--- config.mk ---
export PLATFORM = asap7
export DESIGN_NAME = pellet_renderer_flat
export DESIGN_NICKNAME = d
export VERILOG_FILES = /design/src/rtl/pellet_renderer_if.sv /design/src/rtl/pellet_renderer.sv /design/src/flat_wrapper.sv
export SDC_FILE = /design/constraint.sdc
export NUM_CORES = 1
export LEC_CHECK = 0
export BUFFER_PORTS_ARGS = -buffer_cell BUFx2_ASAP7_75t_R
export CAP_MARGIN = 10
export CORE_UTILIZATION = 45
export CORNER = BC
export DETAILED_ROUTE_END_ITERATION = 8
export PLACE_DENSITY_LB_ADDON = 0.1
export SLEW_MARGIN = 20
export SYNTH_ARGS = -nofsm -noshare
export SYNTH_HDL_FRONTEND = slang
export SYNTH_SLANG_ARGS = --single-unit
--- constraint.sdc ---
# times in ps, capacitances in fF
create_clock -name clk -period 530 [get_ports clk]
set_input_delay 26.5 -clock clk [delete_from_list [all_inputs] [get_ports clk]]
set_output_delay 26.5 -clock clk [all_outputs]
set_load 5 [all_outputs]
--- src/rtl/pellet_renderer_if.sv ---
// Pellet renderer bus: live map and pixel coordinates in, pellet flag and scan results out.
interface pellet_renderer_if;
  logic [0:63] pellet_arr;
  logic [9:0]  hcount;
  logic [9:0]  vcount;
  logic        video_on;
  logic        frame_start;
  logic        pellet_px;
  logic        px_valid;
  logic [6:0]  pellets_left;
  logic        level_clear;
  logic        count_done;

  modport master (
    output pellet_arr, hcount, vcount, video_on, frame_start,
    input  pellet_px, px_valid, pellets_left, level_clear, count_done
  );

  modport slave (
    input  pellet_arr, hcount, vcount, video_on, frame_start,
    output pellet_px, px_valid, pellets_left, level_clear, count_done
  );
endinterface

--- src/rtl/pellet_renderer.sv ---
// Snapshots the pellet map per frame, renders pellet pixels through a 2-stage pipeline and
// serially counts the remaining pellets after every snapshot.
module pellet_renderer #(
  parameter int unsigned TILE_W      = 80,
  parameter int unsigned TILE_H      = 60,
  parameter int unsigned PELLET_SIZE = 8
) (
  input  logic              clk,
  input  logic              rst_n,
  pellet_renderer_if.slave  bus
);

  localparam logic [9:0] XLo = 10'(TILE_W / 2 - PELLET_SIZE / 2);
  localparam logic [9:0] XHi = 10'(TILE_W / 2 + PELLET_SIZE / 2 - 1);
  localparam logic [9:0] YLo = 10'(TILE_H / 2 - PELLET_SIZE / 2);
  localparam logic [9:0] YHi = 10'(TILE_H / 2 + PELLET_SIZE / 2 - 1);

  typedef enum logic [0:0] {StIdle, StCount} state_e;

  logic [0:63] snap_q;
  state_e      state_q;
  logic [5:0]  idx_q;
  logic [6:0]  acc_q;
  logic [6:0]  pellets_left_q;
  logic        level_clear_q;
  logic        count_done_q;

  logic [2:0]  col_c, row_c, col_q, row_q;
  logic [9:0]  x_base, y_base, x_off_q, y_off_q;
  logic        von_q;
  logic        pellet_px_q, px_valid_q;
  logic        in_sq;
  logic [6:0]  final_cnt;

  // Monotone comparison chain: the last threshold passed gives the tile index and origin.
  always_comb begin
    col_c  = '0;
    row_c  = '0;
    x_base = '0;
    y_base = '0;
    for (int unsigned k = 1; k < 8; k++) begin
      if (bus.hcount >= 10'(k * TILE_W)) begin
        col_c  = 3'(k);
        x_base = 10'(k * TILE_W);
      end
      if (bus.vcount >= 10'(k * TILE_H)) begin
        row_c  = 3'(k);
        y_base = 10'(k * TILE_H);
      end
    end
  end

  always_comb begin
    in_sq     = (x_off_q >= XLo) && (x_off_q <= XHi) && (y_off_q >= YLo) && (y_off_q <= YHi);
    final_cnt = acc_q + {6'd0, snap_q[63]};
  end

  always_ff @(posedge clk or negedge rst_n) begin
    if (!rst_n) begin
      col_q       <= '0;
      row_q       <= '0;
      x_off_q     <= '0;
      y_off_q     <= '0;
      von_q       <= 1'b0;
      pellet_px_q <= 1'b0;
      px_valid_q  <= 1'b0;
    end else begin
      col_q       <= col_c;
      row_q       <= row_c;
      x_off_q     <= bus.hcount - x_base;
      y_off_q     <= bus.vcount - y_base;
      von_q       <= bus.video_on;
      pellet_px_q <= von_q & snap_q[{row_q, col_q}] & in_sq;
      px_valid_q  <= von_q;
    end
  end

  // A frame_start always reloads the snapshot and (re)starts the scan, even mid-count.
  always_ff @(posedge clk or negedge rst_n) begin
    if (!rst_n) begin
      snap_q         <= '0;
      state_q        <= StIdle;
      idx_q          <= '0;
      acc_q          <= '0;
      pellets_left_q <= '0;
      level_clear_q  <= 1'b0;
      count_done_q   <= 1'b0;
    end else begin
      count_done_q <= 1'b0;
      if (bus.frame_start) begin
        snap_q  <= bus.pellet_arr;
        idx_q   <= '0;
        acc_q   <= '0;
        state_q <= StCount;
      end else begin
        unique case (state_q)
          StIdle: ;
          StCount: begin
            if (idx_q == 6'd63) begin
              pellets_left_q <= final_cnt;
              level_clear_q  <= (final_cnt == 7'd0);
              count_done_q   <= 1'b1;
              state_q        <= StIdle;
            end else begin
              acc_q <= acc_q + {6'd0, snap_q[idx_q]};
              idx_q <= idx_q + 6'd1;
            end
          end
          default: state_q <= StIdle;
        endcase
      end
    end
  end

  assign bus.pellet_px    = pellet_px_q;
  assign bus.px_valid     = px_valid_q;
  assign bus.pellets_left = pellets_left_q;
  assign bus.level_clear  = level_clear_q;
  assign bus.count_done   = count_done_q;

endmodule

--- src/flat_wrapper.sv ---
// flat-port wrapper written by rule: the top's interface ports become plain ports
module pellet_renderer_flat 
#(
  parameter int unsigned TILE_W      = 80,
  parameter int unsigned TILE_H      = 60,
  parameter int unsigned PELLET_SIZE = 8
)
  (clk, rst_n, bus_pellet_arr, bus_hcount, bus_vcount, bus_video_on, bus_frame_start, bus_pellet_px, bus_px_valid, bus_pellets_left, bus_level_clear, bus_count_done);
  pellet_renderer_if bus_i ();
  input  logic clk;
  input  logic rst_n;
  input wire logic [$bits(bus_i.pellet_arr)-1:0] bus_pellet_arr;
  input wire logic [$bits(bus_i.hcount)-1:0] bus_hcount;
  input wire logic [$bits(bus_i.vcount)-1:0] bus_vcount;
  input wire logic [$bits(bus_i.video_on)-1:0] bus_video_on;
  input wire logic [$bits(bus_i.frame_start)-1:0] bus_frame_start;
  output wire logic [$bits(bus_i.pellet_px)-1:0] bus_pellet_px;
  output wire logic [$bits(bus_i.px_valid)-1:0] bus_px_valid;
  output wire logic [$bits(bus_i.pellets_left)-1:0] bus_pellets_left;
  output wire logic [$bits(bus_i.level_clear)-1:0] bus_level_clear;
  output wire logic [$bits(bus_i.count_done)-1:0] bus_count_done;
  assign bus_i.pellet_arr = bus_pellet_arr;
  assign bus_i.hcount = bus_hcount;
  assign bus_i.vcount = bus_vcount;
  assign bus_i.video_on = bus_video_on;
  assign bus_i.frame_start = bus_frame_start;
  assign bus_pellet_px = bus_i.pellet_px;
  assign bus_px_valid = bus_i.px_valid;
  assign bus_pellets_left = bus_i.pellets_left;
  assign bus_level_clear = bus_i.level_clear;
  assign bus_count_done = bus_i.count_done;
  pellet_renderer #(.TILE_W(TILE_W), .TILE_H(TILE_H), .PELLET_SIZE(PELLET_SIZE)) u_core (.clk(clk), .rst_n(rst_n), .bus(bus_i));
endmodule
==> results.yml, run 1 <==
run_status:
  status: "finished, final reports clean"
placement:
  port_buffers: 95
  placed_area_um2: 113
  place_hpwl_mm: 1.46
  routabilityCongestion: 0.548
  dp.cells: 1025
power_and_ir_drop:
  peakVddDrop_uv: 1940
  p_per_area_nw_per_um2: 5770
  fin_total_pwr_uw: 711
  p_leak_nw: 62.3
detailed_routing:
  drc: 0
  wl_per_cell_um: 1.80
  viasPerCell: 6.71
  drt-initial-drc-count: 216
  vias: 7752
  ant_nets: 0
  wirelength_mm: 2.08
  drt-pass1-iter-count: 3
critical_path:
  startpoint_type: "register"
  crit_start: "u_core.idx_q[1]$_DFFE_PN0P_"
  arrival_ps: 396
  worstPathBufferInverterCount: 1
  max_stage_delay_ps: 112
  cp_max_fo: 28
  cp_cell_sequence: "INVx4 > OA211x2 > OR3x1 > OA211x2 > OA33x2 > OR3x2 > NAND3x1 > OA211x2"
  reg2regPathDepth: 8
  crit_path_end_kind: "register"
  critPathTopFamily: "compound AO/OA/AOI/OAI gates"
  r2r_start: "u_core.idx_q[1]$_DFFE_PN0P_"
  r2r_slack_ps: 174
  required_ps: 570
  critical_path_class: "reg -> reg"
  worstReg2RegEnd: "u_core.acc_q[4]$_DFFE_PN0P_"
  crit_top_cell: "OA211x2"
  crit_slowest_cell: "DFFASRHQNx1"
global_route:
  groute.layer.m3.usage: 0.179
  grtUsageTotal: 0.0895
  top_usage_layer: "M2"
  grt_max_degree: 63
  grt.overflow.total: 0
  grt_pass1_vias: 7042
  grt_util_m2: 0.220
  grt_pass1_wl_mm: 3.39
  grt_use_m4: 0.0222
hold_path:
  hold_class: "in -> reg"
  min_to: "u_core.y_off_q[9]$_DFF_PN0_"
  holdPathStages: 3
  hp-start: "bus_vcount[9]"
yosys:
  synth_comb_area_leader: "compound AO/OA/AOI/OAI gates"
  synthFlopType: "DFFASRHQNx1"
  syn_inst: 758
  avgSynthCellArea_um2: 0.134
  synth_area_um2: 102
  synth_top_area_frac: 0.417
  synthDistinctLibCells: 36
  synth.area.top_cells: "DFFASRHQNx1, OA211x2, AO21x1"
  synthArstFlopShare: 1.00
  synth-simple-area-share: 0.226
  synth_xor_area_frac: 0.0237
  yosys.area_share.adder: 0.0112
  ys_seq_elements: 112
  yosysWarnings: 1
  synth_compound_area_frac: 0.242
  synth_seq_area_share: 0.417
  yosysTopAreaCell: "DFFASRHQNx1"
floorplanning:
  io-pin-count: 99
  die_height_um: 17.0
  start_util: 0.458
  core_area_um2: 222
  rows: 55
  dieArea_um2: 290
  die_width_um: 17.0
sta:
  tns_ps: 0
  worst_pin_slew_ps: 219
  clock_skew_ps: 3.98
  slew_headroom: 0.314
  timing.fmax_mhz: 2810
  rsz0062_at_grt: "no"
  hold_viol_final: 0
  fin_crit_ps: 356
  fin_crit_sh: 0.672
  slew_violations: 0
  setup_viol: 0
finish:
  area_growth_pct: 21.2
  final_common_cell: "BUFx2"
  stdcell_area_um2: 123
  instances_no_fill: 1155
  insertedDiodeCount: 0
  nNetsFinal: 1131
  final_cell_mix: "BUFx2, DFFASRHQNx1, TIEHIx1"
  drive_gt1_frac: 0.395
job:
  cap_violations: 0
cts:
  cts_tree: "done"
  cts.clk_slew.worst_paths_ps: 24
  numClockSinks: 112
  clk_latency_ps: 52
  clk_path_buf_depth: 2
  cts-resized-gates: 0
  ctsRootBufferMaster: "BUFx4"
  htreeDepth: 3
  numCtsBuffers: 9
## cell families (layout without fill, tap and decap cells)
logic type	count (synthesis)	count (layout)
AO/OA/AOI/OAI	234	234
XOR/XNOR	15	15
adder cells (fa/ha/maj)	7	7
buffers and inverters	136	312
flip-flops	112	112
other	1	112
AND/OR/NAND/NOR	253	253
## per-stage QoR
stage               hold WS, ps   util  setup slack [ps]
finish                     2.65  0.555               174
detailed placement         27.6  0.508               180
floorplan                  9.60      -               263
global route            0.00860  0.555               167
global placement           27.6  0.508               180
CTS                        1.20  0.555               179
## registers in the layout (all words and copies together), names as in the netlist, 3 cells and up
register and count:
u_core.row_q 3, u_core.snap_q 64, u_core.col_q 3, u_core.y_off_q 9
u_core.idx_q 6, u_core.x_off_q 7, u_core.bus.pellets_left 7, u_core.acc_q 7
## worst reg2reg max path, stage by stage (launching register included)
cell	delay (ps)
DFFASRHQNx1	112
INVx4	31
OA211x2	39
OR3x1	20
OA211x2	26
OA33x2	25
OR3x2	39
NAND3x1	29
OA211x2	24
## how the worst max path moves through the flow
stage | end | depth (start not counted)
5_1_grt | u_core.acc_q[1]$_DFFE_PN0P_ | 8
2_1_floorplan | u_core.y_off_q[8]$_DFF_PN0_ | 11
3_3_place_gp | u_core.acc_q[1]$_DFFE_PN0P_ | 8
6_report | u_core.acc_q[4]$_DFFE_PN0P_ | 8
3_5_place_dp | u_core.acc_q[1]$_DFFE_PN0P_ | 8
4_1_cts | u_core.acc_q[1]$_DFFE_PN0P_ | 8
## Yosys cell counts (2+ instances only)
cell type and n:
NAND3x1 3, DFFASRHQNx1 112, OA33x2 2, AOI21x1 8, AO221x1 4, XNOR2x2 11, AND3x1 18, OR3x1 39
BUFx3 8, AO21x1 102, XOR2x2 4, BUFx2 42, MAJx2 4, AND3x2 4, BUFx6f 5, OR3x2 2
OA211x2 80, OAI21x1 13, AND4x1 6, OR4x1 4, NOR3x1 3, AOI211x1 3, AND2x2 43, FAx1 3
INVx1 80, AND5x1 5, NOR2x1 44, OR2x2 10, OA21x2 19, NAND2x1 71
## metal layers
layer	vias to the layer above	share of wire	routed length [µm]
M1	3033	-	-
M7	-	0	0
M6	0	0	0
M4	47	0.069	143
M2	4355	0.41	860
M5	0	0.021	44
M3	317	0.50	1030
## final cells by class
class                      count  area [µm²]
fill                        1274        98.9
multi-input combinational    509        51.1
sequential                   112        42.5
timing repair buffer         215        15.9
tie                          112        4.90
inverter                      81        3.59
tap                          110        3.21
clock buffer                  12        1.50
clock inverter                 4       0.598
## power by group
| part | leakage (nW) | internal (mW) | total, mW | switching [mW] |
|---|---|---|---|---|
| logic | 48.0 | 0.120 | 0.220 | 0.101 |
| registers | 12.8 | 0.274 | 0.305 | 0.0310 |
| clock network | 1.52 | 0.0765 | 0.185 | 0.109 |
| total | 62.3 | 0.471 | 0.711 | 0.240 |
## repair_timing
action / in CTS / in global routing
endpoints found under the setup margin: 0 / 0
endpoints found under the hold margin: 70 / 0
setup buffers: 0 / 0
hold buffers: 114 / 0
(Power assumes the default switching activity.)
==> inputs of run 2 (changes only) <==
==> constraint.sdc (replaced) <==
# times in ps, capacitances in fF
create_clock -name clk -period 300 [get_ports clk]
set_input_delay 15 -clock clk [delete_from_list [all_inputs] [get_ports clk]]
set_output_delay 15 -clock clk [all_outputs]
set_load 5 [all_outputs]
==> run 2 against run 1 <==
Sequential cell count is the same. Routed wire length rose by 4.3%. Count of clock-buffer cells in the layout grew 1. Power rose by 82%. Clock power is 77% higher. Combinational power increased by 100%. Largest cell class unchanged. Highest routed layer unchanged.
==> results.yml, run 2 (synthesized netlist as in run 1, its figures left out) <==
sta:
  hold_viol_final: 0
  rsz0062_at_grt: "no"
  tns_ps: 0
  fin_crit_ps: 284
  slew_headroom: 0.530
  worst_pin_slew_ps: 150
  setup_viol: 0
  fin_ws_ps: 16.0
  slew_violations: 0
  timing.fmax_mhz: 3520
  fin_crit_sh: 0.947
  clock_skew_ps: 5.19
  holdWs_ps: 3.23
detailed_routing:
  wirelength_mm: 2.17
  drt-initial-drc-count: 212
  wl_m4_um: 146
  wl_per_cell_um: 1.73
  viasPerCell: 6.43
  drc: 0
  dr_wl_m3_mm: 1.09
  wl_m2_um: 878
  vias: 8065
  drt-pass1-iter-count: 4
  ant_nets: 0
finish:
  regMostFlops: "u_core.snap_q"
  stdcell_area_um2: 131
  layout.core_utilization: 0.589
  final_common_cell: "BUFx2"
  insertedDiodeCount: 0
  largest_reg_flops: 64
  area_growth_pct: 28.7
  final_cell_mix: "BUFx2, DFFASRHQNx1, TIEHIx1"
  drive_gt1_frac: 0.448
  nNetsFinal: 1231
  instances_no_fill: 1255
  fillers: 1307
  layout_top_registers: "u_core.snap_q (64), u_core.y_off_q (9)"
cts:
  clk_path_buf_depth: 2
  numClockSinks: 112
  ctsRootBufferMaster: "BUFx4"
  cts.clk_slew.worst_paths_ps: 24
  cts-resized-gates: 0
  post_cts.repair.setup_buffers: 0
  cts_tree: "done"
  clk_latency_ps: 52
  ctsHoldBuffers: 197
  numCtsBuffers: 9
  htreeDepth: 3
job:
  cap_violations: 0
placement:
  placed_area_um2: 115
  routabilityCongestion: 0.547
  dp.cells: 1042
  place_ws_ps: 21.2
  place_hpwl_mm: 1.49
  port_buffers: 95
critical_path:
  reg2regPathDepth: 10
  startpoint_type: "register"
  max_stage_delay_ps: 51
  cp_cell_sequence: "BUFx6f > NAND2x1 > OA211x2 > OR3x1 > OA211x2 > OA211x2 > OR3x2 > BUFx3 > AOI21x1 > OA21x2"
  cp_max_fo: 33
  crit_top_cell: "OA211x2"
  crit_slowest_cell: "DFFASRHQNx1"
  critical_path_class: "reg -> reg"
  required_ps: 339
  crit_path_end_kind: "register"
  arrival_ps: 323
floorplanning:
  core_area_um2: 222
  rows: 55
  io-pin-count: 99
  dieArea_um2: 290
  die_width_um: 17.0
  die_height_um: 17.0
  start_util: 0.458
global_route:
  grtUsageTotal: 0.0926
  grt_pass1_vias: 7522
  grt_max_degree: 100
  grt.overflow.total: 0
  grt_pass1_wl_mm: 3.53
hold_path:
  holdPathStages: 3
  hold_class: "in -> reg"
power_and_ir_drop:
  fin_total_pwr_mw: 1.29
  peakVddDrop_uv: 2770
  p_leak_nw: 67.8
  p_per_area_nw_per_um2: 9880
run_status:
  status: "finished, final reports clean"
[run 2: changes by cell type in the layout (fill, tap and decap cells not counted), sizes merged]
cell,previous run,this run
BUF,227,328
CKINVDC,1,0
[run 2: final cells by class]
type                       count  area [µm²]  share of cell area
multi-input combinational    509        51.1               0.391
sequential                   112        42.5               0.324
timing repair buffer         315        23.7               0.181
tie                          112        4.90              0.0374
inverter                      81        3.59              0.0274
tap                          110        3.21              0.0245
clock buffer                  13        1.63              0.0125
clock inverter                 3       0.262             0.00201
[run 2: worst max-delay path: cells and delay by family, from the launching register on]
kind                   cells  cell delay [ps]
AOI/OAI and AO/OA          5              100
buffers and inverters      2               45
DFF                        1               51
and+or+nand+nor            3               62
[run 2: final timing paths]
check / endpoint / start / slack, ps
min: u_core.y_off_q[5]$_DFF_PN0_ / bus_vcount[5] / 3
max in group asynchronous: u_core.idx_q[3]$_DFFE_PN0P_ / rst_n / 246
min in group asynchronous: u_core.snap_q[6]$_DFFE_PN0P_ / rst_n / 6
min reg2reg: u_core.bus.px_valid$_DFF_PN0_ / u_core.von_q$_DFF_PN0_ / 34
max: u_core.acc_q[5]$_DFFE_PN0P_ / u_core.idx_q[0]$_DFFE_PN0P_ / 16
max reg2reg: u_core.acc_q[5]$_DFFE_PN0P_ / u_core.idx_q[0]$_DFFE_PN0P_ / 16
[run 2: layer usage]
metal / vias to the layer above / track usage / part of all wire
M1: 3232 / - / -
M2: 4460 / 0.217 / 0.40
M3: 325 / 0.193 / 0.50
M4: 48 / 0.0199 / 0.067
M5: 0 / 0.0211 / 0.025
M6: 0 / 0 / 0
M7: - / 0 / 0
[run 2: where the power goes]
part / switching, mW / internal, mW / total (mW) / leakage (nW)
Combinational: 0.204 / 0.239 / 0.442 / 53.5
Clock: 0.185 / 0.143 / 0.328 / 1.53
Sequential: 0.0384 / 0.484 / 0.523 / 12.8
==> inputs of run 3 (changes only) <==
--- a/config.mk
+++ b/config.mk
@@ -9,8 +9,10 @@
 export CAP_MARGIN = 10
 export CORE_UTILIZATION = 45
 export CORNER = BC
+export CTS_CLUSTER_SIZE = 16
 export DETAILED_ROUTE_END_ITERATION = 8
 export PLACE_DENSITY_LB_ADDON = 0.1
+export RECOVER_POWER = 25
 export SLEW_MARGIN = 20
 export SYNTH_ARGS = -nofsm -noshare
 export SYNTH_HDL_FRONTEND = slang
==> run 3 against run 2 <==
Non-clock buffer count is the same. Global-route usage is the same. Count of clock-buffer cells in the layout is the same. Clock power is essentially flat. Register-to-register slack is essentially flat. Maximum frequency is essentially flat. Critical endpoint unchanged. Highest routed layer unchanged.
==> results.yml, run 3 (synthesized netlist as in run 1, its figures left out) <==
run_status:
  status: "finished, final reports clean"
hold_path:
  hp-start: "bus_vcount[5]"
  min_to: "u_core.y_off_q[5]$_DFF_PN0_"
  hold_class: "in -> reg"
  holdPathStages: 3
cts:
  cts-resized-gates: 0
  numCtsBuffers: 9
  cts_tree: "done"
  clk_path_buf_depth: 2
  ctsRootBufferMaster: "BUFx4"
  post_cts.repair.setup_buffers: 0
  numClockSinks: 112
  cts.clk_slew.worst_paths_ps: 24
  clk_latency_ps: 52
  ctsHoldBuffers: 197
  htreeDepth: 3
placement:
  routabilityCongestion: 0.547
  placed_area_um2: 115
  place_hpwl_mm: 1.49
  port_buffers: 95
sta:
  holdWs_ps: 3.25
  timing.fmax_mhz: 3520
  fin_crit_sh: 0.947
  slew_headroom: 0.535
  tns_ps: 0
  setup_viol: 0
  clock_skew_ps: 5.19
  hold_viol_final: 0
  slew_violations: 0
  fin_crit_ps: 284
  rsz0062_at_grt: "no"
  worst_pin_slew_ps: 149
finish:
  area_growth_pct: 28.5
  stdcell_area_um2: 131
  largest_reg_flops: 64
  layout.core_utilization: 0.589
  drive_gt1_frac: 0.448
  final_common_cell: "BUFx2"
  layout_top_registers: "u_core.snap_q (64), u_core.y_off_q (9)"
  nNetsFinal: 1231
  regMostFlops: "u_core.snap_q"
  insertedDiodeCount: 0
  final_cell_mix: "BUFx2, DFFASRHQNx1, TIEHIx1"
detailed_routing:
  drc: 0
  vias: 8057
  wl_per_cell_um: 1.73
  viasPerCell: 6.42
  drt-pass1-iter-count: 4
  drt-initial-drc-count: 212
  ant_nets: 0
  wirelength_mm: 2.17
power_and_ir_drop:
  power.switching_uw: 427
  intPower_uw: 865
  p_per_area_nw_per_um2: 9880
  sequentialPowerShare: 0.405
  p_leak_nw: 67.6
  peakVddDrop_uv: 2770
  p_sw_frac: 0.330
  comb_power_share: 0.341
  power.clock.fraction: 0.254
critical_path:
  startpoint_type: "register"
  arrival_ps: 323
  r2r_start: "u_core.idx_q[0]$_DFFE_PN0P_"
  worstReg2RegEnd: "u_core.acc_q[5]$_DFFE_PN0P_"
  cp_max_fo: 33
  required_ps: 339
  critical_path_class: "reg -> reg"
  reg2regPathDepth: 10
  r2r_slack_ps: 16
  crit_path_end_kind: "register"
floorplanning:
  rows: 55
  start_util: 0.458
  die_height_um: 17.0
  io-pin-count: 99
  core_area_um2: 222
  dieArea_um2: 290
  die_width_um: 17.0
global_route:
  grtUsageTotal: 0.0926
  grt_max_degree: 100
  grt_pass1_wl_mm: 3.53
  grt_pass1_vias: 7522
  grt.overflow.total: 0
job:
  cap_violations: 0
[run 3: worst max-delay path by stage]
stage | slack, ps | start | end
5_1_grt | 8 | u_core.idx_q[1]$_DFFE_PN0P_ | u_core.acc_q[5]$_DFFE_PN0P_
4_1_cts | 18 | u_core.idx_q[1]$_DFFE_PN0P_ | u_core.acc_q[5]$_DFFE_PN0P_
2_1_floorplan | 36 | u_core.idx_q[0]$_DFFE_PN0P_ | u_core.acc_q[0]$_DFFE_PN0P_
3_5_place_dp | 21 | u_core.idx_q[1]$_DFFE_PN0P_ | u_core.acc_q[5]$_DFFE_PN0P_
6_report | 16 | u_core.idx_q[0]$_DFFE_PN0P_ | u_core.acc_q[5]$_DFFE_PN0P_
3_3_place_gp | 22 | u_core.idx_q[1]$_DFFE_PN0P_ | u_core.acc_q[5]$_DFFE_PN0P_
[run 3: cell type report]
cell class              count  area, µm²
well taps                 110       3.21
clock inverters             3      0.262
tie cells                 112       4.90
clock buffers              13       1.63
fillers                  1312       91.4
multi-input cells         509       51.1
inverters                  81       3.59
repair buffers            315       23.5
flip-flops and latches    112       42.5
[run 3: power by group through the flow]
| stage | logic [mW] | clock network, mW | registers (mW) |
|---|---|---|---|
| global placement | 0.376 | 0 | 0.535 |
| detailed placement | 0.377 | 0 | 0.536 |
| floorplan | 0.319 | 0 | 0.530 |
| global route | 0.462 | 0.349 | 0.526 |
| finish | 0.441 | 0.328 | 0.523 |
| CTS | 0.441 | 0.334 | 0.523 |
[run 3: layer usage]
layer / vias to the layer above / wire length [µm] / global-route usage
M1: 3232 / - / -
M5: 0 / 55 / 0.0211
M6: 0 / 0 / 0
M2: 4463 / 881 / 0.217
M7: - / 0 / 0
M4: 48 / 142 / 0.0199
M3: 314 / 1090 / 0.193
[run 3: stage by stage]
stage          setup WS, ps  std cells  power [mW]
6_report               15.9       1255        1.29
5_1_grt                8.00       1255        1.34
4_1_cts                17.5       1255        1.30
3_5_place_dp           21.2       1042       0.912
3_3_place_gp           21.5       1042       0.912
2_1_floorplan          36.3        869       0.848
[run 3: critical path, cell delays in order (launching register included)]
cell         delay (ps)
DFFASRHQNx1          51
BUFx6f               23
NAND2x1               8
OA211x2              26
OR3x1                21
OA211x2              26
OA211x2              22
OR3x2                33
BUFx3                22
AOI21x1               8
OA21x2               18
